<file path="src/rtl/intt_pkg.sv">
// Shared constants and helpers for the INTT butterfly datapath: default modulus,
// Barrett constant derivation and the modular halving used to fold n^-1 scaling.
package intt_pkg;

    localparam int INTT_Q = 257;
    localparam int INTT_N = $clog2(INTT_Q);

    // floor(2^(2n) / q): the Barrett constant for a 2n-bit dividend.
    function automatic int barrett_mu(input int q, input int n);
        return (1 << (2 * n)) / q;
    endfunction

    localparam int INTT_MU = barrett_mu(INTT_Q, INTT_N);

    // x * 2^-1 mod q for x in [0, q-1]; q odd so (x + q) is even when x is odd.
    function automatic int half_mod(input int x, input int q);
        return (x % 2 == 0) ? (x / 2) : ((x + q) / 2);
    endfunction

endpackage

</file>
<file path="src/rtl/intt_modred_barrett.sv">
// Combinational Barrett reduction of a 2N-bit product to [0, Q-1].
// The quotient estimate is at most one low, so one conditional subtract suffices.
module intt_modred_barrett
    import intt_pkg::*;
#(
    parameter int Q = INTT_Q,
    parameter int N = $clog2(Q)
) (
    input  logic [2*N-1:0] x,
    output logic [N-1:0]   r
);

    localparam int            W  = 3 * N + 1;
    localparam logic [N:0]    MU = (N+1)'(barrett_mu(Q, N));
    localparam logic [2*N:0]  QW = (2*N+1)'(Q);

    logic [W-1:0]  xmu;
    logic [N:0]    qest;
    logic [2*N:0]  qq;
    logic [2*N:0]  rem;

    always_comb begin
        xmu  = W'(x) * W'(MU);
        qest = (N+1)'(xmu >> (2 * N));
        qq   = (2*N+1)'(qest) * QW;
        rem  = {1'b0, x} - qq;
        r    = (rem >= QW) ? N'(rem - QW) : N'(rem);
    end

endmodule

</file>
<file path="src/rtl/intt_bfly_pipe.sv">
// Three-stage Gentleman-Sande inverse-NTT butterfly: u = a+b, v = (a-b)*w (mod Q).
// Define INTT_BFLY_HALF_EN to multiply non-bypass results by 2^-1 mod Q in the last stage.
module intt_bfly_pipe
    import intt_pkg::*;
#(
    parameter int Q                 = INTT_Q,
    parameter int N                 = $clog2(Q),
    parameter bit BYPASS_EN_DEFAULT = 1'b0
) (
    input  logic         clk,
    input  logic         rst_n,
    input  logic         in_valid,
    output logic         in_ready,
    input  logic [N-1:0] a,
    input  logic [N-1:0] b,
    input  logic [N-1:0] w,
    input  logic         bypass,
    output logic         out_valid,
    input  logic         out_ready,
    output logic [N-1:0] u,
    output logic [N-1:0] v,
    output logic         err
);

    localparam logic [N:0] Q_N1 = (N+1)'(Q);

    logic           adv;
    logic           accept;
    logic [N:0]     sum_raw;
    logic [N:0]     diff_raw;
    logic [N-1:0]   sum_red;
    logic [N-1:0]   diff_red;
    logic           in_bad;

    logic           s1_valid_reg;
    logic [N-1:0]   s1_sum_reg;
    logic [N-1:0]   s1_diff_reg;
    logic [N-1:0]   s1_w_reg;
    logic           s1_bypass_reg;

    logic           s2_valid_reg;
    logic [N-1:0]   s2_sum_reg;
    logic [2*N-1:0] s2_prod_reg;
    logic           s2_bypass_reg;

    logic [N-1:0]   red_prod;
    logic [N-1:0]   u_next;
    logic [N-1:0]   v_next;

    logic           out_valid_reg;
    logic [N-1:0]   u_reg;
    logic [N-1:0]   v_reg;
    logic           err_reg;

    // The whole pipe advances as one; a stalled output freezes every stage.
    assign adv       = !out_valid_reg || out_ready;
    assign in_ready  = adv;
    assign accept    = in_valid && adv;
    assign out_valid = out_valid_reg;
    assign u         = u_reg;
    assign v         = v_reg;
    assign err       = err_reg;

    always_comb begin
        sum_raw  = {1'b0, a} + {1'b0, b};
        sum_red  = (sum_raw >= Q_N1) ? N'(sum_raw - Q_N1) : sum_raw[N-1:0];
        diff_raw = {1'b0, a} - {1'b0, b};
        diff_red = diff_raw[N] ? N'(diff_raw + Q_N1) : diff_raw[N-1:0];
        in_bad   = ({1'b0, a} >= Q_N1) || ({1'b0, b} >= Q_N1) || ({1'b0, w} >= Q_N1);
    end

    intt_modred_barrett #(
        .Q (Q),
        .N (N)
    ) u_modred (
        .x (s2_prod_reg),
        .r (red_prod)
    );

    // Bypass beats park b in the low half of the product register and skip reduction.
    always_comb begin
`ifdef INTT_BFLY_HALF_EN
        u_next = s2_bypass_reg ? s2_sum_reg : N'(half_mod(int'(s2_sum_reg), Q));
        v_next = s2_bypass_reg ? s2_prod_reg[N-1:0] : N'(half_mod(int'(red_prod), Q));
`else
        u_next = s2_sum_reg;
        v_next = s2_bypass_reg ? s2_prod_reg[N-1:0] : red_prod;
`endif
    end

    always_ff @(posedge clk or negedge rst_n) begin
        if (!rst_n) begin
            s1_valid_reg  <= 1'b0;
            s1_sum_reg    <= '0;
            s1_diff_reg   <= '0;
            s1_w_reg      <= '0;
            s1_bypass_reg <= BYPASS_EN_DEFAULT;
            s2_valid_reg  <= 1'b0;
            s2_sum_reg    <= '0;
            s2_prod_reg   <= '0;
            s2_bypass_reg <= BYPASS_EN_DEFAULT;
            out_valid_reg <= 1'b0;
            u_reg         <= '0;
            v_reg         <= '0;
            err_reg       <= 1'b0;
        end else begin
            if (adv) begin
                s1_valid_reg  <= in_valid;
                s1_sum_reg    <= bypass ? a : sum_red;
                s1_diff_reg   <= bypass ? b : diff_red;
                s1_w_reg      <= w;
                s1_bypass_reg <= bypass;

                s2_valid_reg  <= s1_valid_reg;
                s2_sum_reg    <= s1_sum_reg;
                s2_prod_reg   <= s1_bypass_reg ? {{N{1'b0}}, s1_diff_reg}
                                               : (2*N)'(s1_diff_reg) * (2*N)'(s1_w_reg);
                s2_bypass_reg <= s1_bypass_reg;

                out_valid_reg <= s2_valid_reg;
                if (s2_valid_reg) begin
                    u_reg <= u_next;
                    v_reg <= v_next;
                end
            end
            if (accept && in_bad) begin
                err_reg <= 1'b1;
            end
        end
    end

endmodule

</file>
<file path="config.mk">
export PLATFORM = asap7
export DESIGN_NAME = intt_bfly_pipe
export DESIGN_NICKNAME = d
export VERILOG_FILES = /design/src/rtl/intt_pkg.sv /design/src/rtl/intt_modred_barrett.sv /design/src/rtl/intt_bfly_pipe.sv
export SDC_FILE = /design/constraint.sdc
export NUM_CORES = 1
export LEC_CHECK = 0
export BUFFER_PORTS_ARGS = -buffer_cell BUFx2_ASAP7_75t_R
export CAP_MARGIN = 20
export CORE_ASPECT_RATIO = 0.7
export CORE_MARGIN = 2.5
export CORE_UTILIZATION = 54
export CORNER = WC
export DETAILED_ROUTE_END_ITERATION = 10
export PLACE_DENSITY_LB_ADDON = 0.1
export SYNTH_ARGS = -nofsm -noshare
export SYNTH_HDL_FRONTEND = slang
export SYNTH_HIERARCHICAL = 1
export SYNTH_MINIMUM_KEEP_SIZE = 0
export SYNTH_SLANG_ARGS = --single-unit
</file>
<file path="constraint.sdc">
# times in ps, capacitances in fF
create_clock -name clk -period 6390 [get_ports clk]
set_clock_uncertainty 10 [all_clocks]
set_input_delay 1597.5 -clock clk [delete_from_list [all_inputs] [get_ports clk]]
set_output_delay 1597.5 -clock clk [all_outputs]
set_load 1 [all_outputs]
</file>
==> results.yml, run 1 <==
status:
  outcome: "finished, final reports clean"
synth:
  yosysSeqAreaShare: 0.1774
  yosysTopAreaCellShare: 0.1774
  synthDistinctLibCells: 49
  ys_top_cells_by_area: "DFFASRHQNx1, FAx1, XNOR2x2"
  synth-async-reset-ratio: 1.000
  yosysTopAreaCell: "DFFASRHQNx1"
  yosysMostFrequentCell: "INVx1"
  synth_area_sq_um: 166.6
  yosys_warnings: 33
  synth_seq_cells: 78
  synthCells: 1332
  ys.flop_type: "DFFASRHQNx1"
  avgSynthCellArea_sq_um: 0.1251
  synthTopCellsByCount: "INVx1, FAx1, NOR2x1"
sta:
  whs_ps: 71.15
  timing.final.crit_period_ps: 3497
  hold_viol: 0
  slew_headroom: 0.2398
  rsz0062_at_grt: "no"
  slew_violations: 0
  finalCritPeriodShare: 0.5473
  fmax_mhz: 286.0
  setup_viol: 0
  final.setup.tns_ps: 0
  worstMarginPinSlew_ps: 243.3
  fin_ws_ps: 2893
clock_tree:
  clk_path_buf_depth: 2
  numCtsBuffers: 9
  cts_setup_buffers: 0
  cts.sinks: 78
  clock_latency_ps: 99
  cts_resized: 0
  cts_tree: "done"
  cts_hold_buf: 0
  clk_pin_slew_ps: 38
  clockRootBuffer: "BUFx4"
  htree_levels: 3
floorplan:
  die_area_sq_um: 512.0
  die_w_microns: 26.00
  ioPinCount: 53
  fp-row-count: 53
  floorplan.initialDensity: 0.5558
  die_h_microns: 19.70
  coreArea_sq_um: 299.8
global_route:
  grt_pass1_wl_mm: 5.394
  grt_max_degree: 42
  overflow: 0
  grt_pass1_vias: 10470
  grt_usage: 0.07915
layout:
  fin_nets: 1595
  largest_reg_flops: 18
  instances_no_fill: 1538
  drive_gt1_frac: 0.3059
  antenna_cells: 0
  area_delta_synth_final_pct: 5.084
place:
  placedCellCount: 1522
  io_buffer_count: 52
  hpwl_mm: 2.719
  gp_congestion: 0.5790
  post-place-ws_ps: 2890
critical_path:
  start_kind: "primary input"
  critical_path_class: "in2out"
  worst_ep_required_time_ps: 4783
  critPathMaxFanout: 30
  critPathCaptureType: "primary output"
  cp.arrival_ps: 1890
route:
  routed_wl_mm: 3.336
  firstDrtPassIters: 4
  wl_m3_mm: 1.404
  drc: 0
  routed_via_density: 7.509
  drtAntennaViolNets: 0
  wl_per_cell_microns: 2.169
  dr_total_vias: 11550
  wirelength_m2_mm: 1.463
  drt_iter0_drc: 293
  wl_m4_microns: 397
min_path:
  hold_class: "reg2reg"
job:
  drv_cap: 0
layer usage:
layer	part of all wire	global-route usage
M6	0	0
M3	0.42	0.1342
M4	0.12	0.01940
M2	0.44	0.2218
M7	0	0
M5	0.021	0.01274
worst max-delay path: stages:
cell and delay [ps]:
BUFx2 25, NOR2x1 93, INVx3 109, BUFx2 61
worst paths after layout:
check	from	endpoint	slack [ps]	depth (start not counted)
min in group asynchronous	rst_n	v[3]	1503	1
worst min register to register	s1_sum_reg[2]	s2_sum_reg[2]	71	1
worst max register to register	s2_prod_reg[8]	v[2]	3909	40
worst min-delay path	s1_sum_reg[2]	s2_sum_reg[2]	71	1
worst max-delay path	out_ready	in_ready	2893	4
max in group asynchronous	rst_n	s1_w_reg[2]	4670	2
logic make-up after synthesis:
family | share of synthesized area
AND/OR/NAND/NOR | 0.2117
XOR/XNOR | 0.1507
flip-flops | 0.1774
buffers and inverters | 0.08986
AO/OA/AOI/OAI | 0.1712
other | 0.0002625
adder cells (fa/ha/maj) | 0.1989
through the flow:
stage | cell area (sq um) | utilization
finish | 175.1 | 0.5840
global route | 175.1 | 0.5840
CTS | 175.1 | 0.5840
detailed placement | 173.3 | 0.5781
global placement | 173.3 | 0.5781
floorplan | 170.0 | -
final cells by class:
type,instances,area [sq um]
clock buffer,10,1.123
clock inverter,6,0.6415
fill,1710,124.7
inverter,246,10.82
multi-input combinational,954,122.0
sequential,78,29.57
tap,106,3.091
tie,78,3.412
timing repair buffer,60,4.403
layout by cell type, fill, tap and decap left out, types with 7 or more instances in the layout:
| cell | instances |
|---|---|
| AND2x2 | 48 |
| AND3x1 | 38 |
| AND4x1 | 15 |
| AO21x1 | 50 |
| AO221x1 | 15 |
| AO22x1 | 8 |
| AOI21x1 | 23 |
| BUFx2 | 58 |
| BUFx4 | 9 |
| DFFASRHQNx1 | 78 |
| FAx1 | 136 |
| INVx1 | 243 |
| MAJx2 | 41 |
| NAND2x1 | 63 |
| NOR2x1 | 108 |
| OA211x2 | 29 |
| OA21x2 | 51 |
| OAI21x1 | 22 |
| OAI22x1 | 7 |
| OR2x2 | 38 |
| OR3x1 | 35 |
| OR4x1 | 23 |
| TIEHIx1 | 78 |
| XNOR2x1 | 24 |
| XNOR2x2 | 80 |
| XOR2x2 | 46 |
Power of run 1 is left out: the tool's default activity adds up to more than one toggle a clock period on the data nets, which glitch-free logic cannot reach.
==> run 2, diff against run 1 <==
Clock period 6390 ps to 3110 ps, I/O delays scaled along.
==> run 2 against run 1 <==
Effect of this change:
- setup slack worse by 2200 ps
- design area is 0.12% higher
- wire length up 2.4%
- die area stayed put
- highest routed layer is now M6
==> results.yml, run 2 (synthesized netlist as in run 1, its figures left out) <==
status:
  outcome: "finished, final reports clean"
route:
  wl_per_cell_microns: 2.219
  dr_total_vias: 11540
  drt_iter0_drc: 378
  routed_wl_mm: 3.415
  drtAntennaViolNets: 0
  wl_m3_mm: 1.421
  wl_m4_microns: 492
  drc: 0
  firstDrtPassIters: 4
  routed_via_density: 7.500
  wirelength_m2_mm: 1.435
critical_path:
  cp.arrival_ps: 2485
  cp_slowest_cell: "FAx1"
  start_kind: "register"
  ff2ff_path_depth: 40
  timing.rr.start: "s2_prod_reg[8]"
  startpoint: "s2_prod_reg[8]"
  worst_ep_required_time_ps: 3167
  critPathCaptureType: "register"
  reg2reg_slack_ps: 682
  critical_path_class: "reg2reg"
  critPathMaxFanout: 10
  slowest_delay_ps: 211
  crit_end: "v[1]"
  rr_endpoint: "v[1]"
floorplan:
  die_area_sq_um: 512.0
  fp-row-count: 53
  die_h_microns: 19.70
  die_w_microns: 26.00
  floorplan.initialDensity: 0.5558
  coreArea_sq_um: 299.8
  ioPinCount: 53
layout:
  final_common_cell: "INVx1"
  fin_nets: 1597
  antenna_cells: 0
  largest_reg_flops: 18
  post-route-util: 0.5847
  drive_gt1_frac: 0.3064
  final_cell_mix: "INVx1, FAx1, NOR2x1"
  area_delta_synth_final_pct: 5.206
place:
  hpwl_mm: 2.831
  gp_congestion: 0.5897
  io_buffer_count: 52
  post-place-ws_ps: 700.1
clock_tree:
  clock_latency_ps: 97
  clk_pin_slew_ps: 40
  clk_path_buf_depth: 2
  cts_hold_buf: 0
  cts_setup_buffers: 0
  htree_levels: 3
  cts_resized: 0
  numCtsBuffers: 9
  clockRootBuffer: "BUFx4"
  cts.sinks: 78
  cts_tree: "done"
global_route:
  grt_pass1_wl_mm: 5.445
  overflow: 0
  grt_max_degree: 57
  grt_pass1_vias: 10150
  grt_usage: 0.07991
sta:
  hold_viol: 0
  fmax_mhz: 411.8
  rsz0062_at_grt: "no"
  whs_ps: 70.18
  fin_ws_ps: 681.9
  final.setup.tns_ps: 0
  slew_violations: 0
  timing.final.crit_period_ps: 2428
  worstMarginPinSlew_ps: 261.0
  finalCritPeriodShare: 0.7807
  slew_headroom: 0.1845
  setup_viol: 0
job:
  drv_cap: 0
min_path:
  hold_class: "reg2reg"
run 2: critical path: cells and delay by family (launching register included):
family | cells | cell delay [ps]
buffers and inverters | 6 | 260
XOR/XNOR | 2 | 152
AND/OR/NAND/NOR | 9 | 335
adder cells (fa/ha/maj) | 7 | 820
flip-flops | 1 | 103
AO/OA/AOI/OAI | 16 | 708
run 2: worst min path at each step:
stage                          from         endpoint  slack (ps)  cells past startpoint
floorplan             s1_sum_reg[2]    s2_sum_reg[2]          69                      1
global placement    s2_prod_reg[14]  s2_prod_reg[14]          74                      1
detailed placement  s2_prod_reg[14]  s2_prod_reg[14]          74                      1
CTS                   s1_sum_reg[2]    s2_sum_reg[2]          68                      1
global route          s1_sum_reg[2]    s2_sum_reg[2]          71                      1
finish                s1_sum_reg[0]    s2_sum_reg[0]          70                      1
run 2: area by class of cell:
type	count	area (sq um)
Tie cell	78	3.412
Tap cell	106	3.091
Fill cell	1644	124.5
Multi-Input combinational cell	954	122.0
Sequential cell	78	29.57
Timing Repair Buffer	62	4.564
Inverter	246	10.82
Clock buffer	12	1.502
Clock inverter	3	0.3062
run 2: per-stage QoR:
step                      cell area (sq um)  std cells
after floorplan                       170.0       1409
after detailed placement              173.5       1524
after global routing                  175.3       1539
final                                 175.3       1539
after CTS                             175.3       1539
after global placement                173.5       1524
run 2: layer usage:
layer,up-vias,part of all wire,global-route usage
M7,-,0,0
M6,0,0.00059,0
M5,4,0.018,0.009397
M4,51,0.14,0.02572
M3,786,0.42,0.1319
M2,6622,0.42,0.2257
M1,4079,-,-
Power of run 2 is left out for the same reason.
==> run 3, diff against run 2 <==
Clock period 3110 ps to 2190 ps, I/O delays scaled along.
==> run 3 against run 2 <==
Effect of this change:
- non-clock buffer count is 91 higher
- sequential share of layout area is 0.69 points lower
- worst hold slack hardly changed
- global-route usage is 0.11 points higher
- critical path depth is 5 higher
- critical path type unchanged
- largest cell class unchanged
- highest routed layer is now M5
==> results.yml, run 3 (synthesized netlist as in run 1, its figures left out) <==
status:
  outcome: "finished, final reports clean"
place:
  gp_congestion: 0.5842
  dpl_cell_area_sq_um: 176.6
  hpwl_mm: 2.864
  io_buffer_count: 52
critical_path:
  start_kind: "register"
  cp.arrival_ps: 2170
  path_delay_family: "compound AO/OA/AOI/OAI gates"
  crit_buf_inv: 10
  critical_path_class: "reg2reg"
  worst_ep_required_time_ps: 2248
  slowest_delay_ps: 132
  ff2ff_path_depth: 45
  cp_slowest_cell: "FAx1"
  timing.rr.start: "s2_prod_reg[8]"
  startpoint: "s2_prod_reg[8]"
  cp.depth: 45
  critPathMaxFanout: 8
  cpMostUsedCell: "FAx1"
  critPathCaptureType: "register"
  reg2reg_slack_ps: 78
layout:
  regArea_sq_um: 29.57
  multi_input_area_sq_um: 122.0
  final_common_cell: "INVx1"
  drive_gt1_frac: 0.3554
  fillers: 1729
  area_delta_synth_final_pct: 9.703
  fin_nets: 1688
  largest_reg_flops: 18
  final_cell_mix: "INVx1, FAx1, BUFx2"
  antenna_cells: 0
  final_area_sq_um: 182.8
floorplan:
  floorplan.initialDensity: 0.5558
  coreArea_sq_um: 299.8
  fp-row-count: 53
  die_area_sq_um: 512.0
  die_h_microns: 19.70
  ioPinCount: 53
  die_w_microns: 26.00
sta:
  worstMarginPinSlew_ps: 252.8
  setup_viol: 0
  slew_violations: 0
  final.setup.tns_ps: 0
  hold_viol: 0
  fmax_mhz: 473.6
  timing.final.crit_period_ps: 2112
  finalCritPeriodShare: 0.9642
  slew_headroom: 0.2101
clock_tree:
  clk_pin_slew_ps: 40
  htree_levels: 3
  cts_hold_buf: 0
  numCtsBuffers: 9
  cts_tree: "done"
  clk_path_buf_depth: 2
  clockRootBuffer: "BUFx4"
  cts.sinks: 78
  clock_latency_ps: 99
global_route:
  grt_usage: 0.08105
  grt_max_degree: 49
  grt_pass1_wl_mm: 5.509
  overflow: 0
  grt_pass1_vias: 10570
route:
  drt_iter0_drc: 339
  wl_per_cell_microns: 2.120
  dr_total_vias: 11880
  firstDrtPassIters: 4
  drc: 0
  drtAntennaViolNets: 0
  routed_wl_mm: 3.458
  routed_via_density: 7.286
job:
  drv_cap: 0
min_path:
  hold_class: "reg2reg"
  min_path_cells: 1
  hold_path.startpoint: "s1_sum_reg[5]"
==> run 3: cell count changes in the layout (fill, tap and decap cells not counted), moves of 2 or more <==
cell    before  now
BUFx10       2    0
BUFx2       59  125
BUFx3        3   25
BUFx6f       0    3
INVx1      243  232
INVx2        2   13
INVx3        1    3
==> run 3: final timing paths <==
check | endpoint
hold reg to reg | s2_sum_reg[5]
min in group asynchronous | s2_prod_reg[3]
setup reg to reg | v[5]
hold / removal | s2_sum_reg[5]
max in group asynchronous | s1_sum_reg[2]
setup / recovery | v[5]
==> run 3: cell type report <==
class | instances | area share
clock buffers | 11 | 0.006939
clock inverters | 5 | 0.003828
inverters | 246 | 0.06006
multi-input cells | 954 | 0.6676
flip-flops and latches | 78 | 0.1617
well taps | 106 | 0.01691
tie cells | 78 | 0.01866
repair buffers | 153 | 0.06420
==> run 3: worst register-to-register path: cells and delay by family, from the launching register on <==
family                     cells  stage delay [ps]
AOI/OAI and AO/OA             16              651
xor gates and xnor gates       1               66
adders and majority gates      8              591
buffers and inverters         10              358
DFF                            1              107
and+or+nand+nor               10              300
==> run 3: per-layer routing <==
metal  wire [microns]  share of wire  track usage  vias to the layer above
M1                  -              -            -                     4265
M4                431           0.12      0.01880                       50
M5                 69          0.020      0.01258                        0
M3               1485           0.43       0.1375                      805
M6                  0              0            0                        0
M2               1471           0.43       0.2284                     6763
M7                  0              0            0                        -
==> run 3: repair_timing <==
item,CTS,global route
pin swaps,18,27
setup buffers,27,26
hold endpoints to repair,0,0
resized for setup,2,9
setup endpoints to repair,9,9
==> run 3: metrics by stage <==
step	util	instances	hold slack, ps	setup WS [ps]
3_3_place_gp	0.5890	1563	74.28	-68.32
2_1_floorplan	-	1409	69.29	1.606
6_report	0.6097	1631	70.19	78.39
3_5_place_dp	0.5890	1563	74.81	-94.31
4_1_cts	0.6030	1606	70.75	0.8280
5_1_grt	0.6097	1631	71.83	-3.265
Power of run 3 is left out for the same reason.
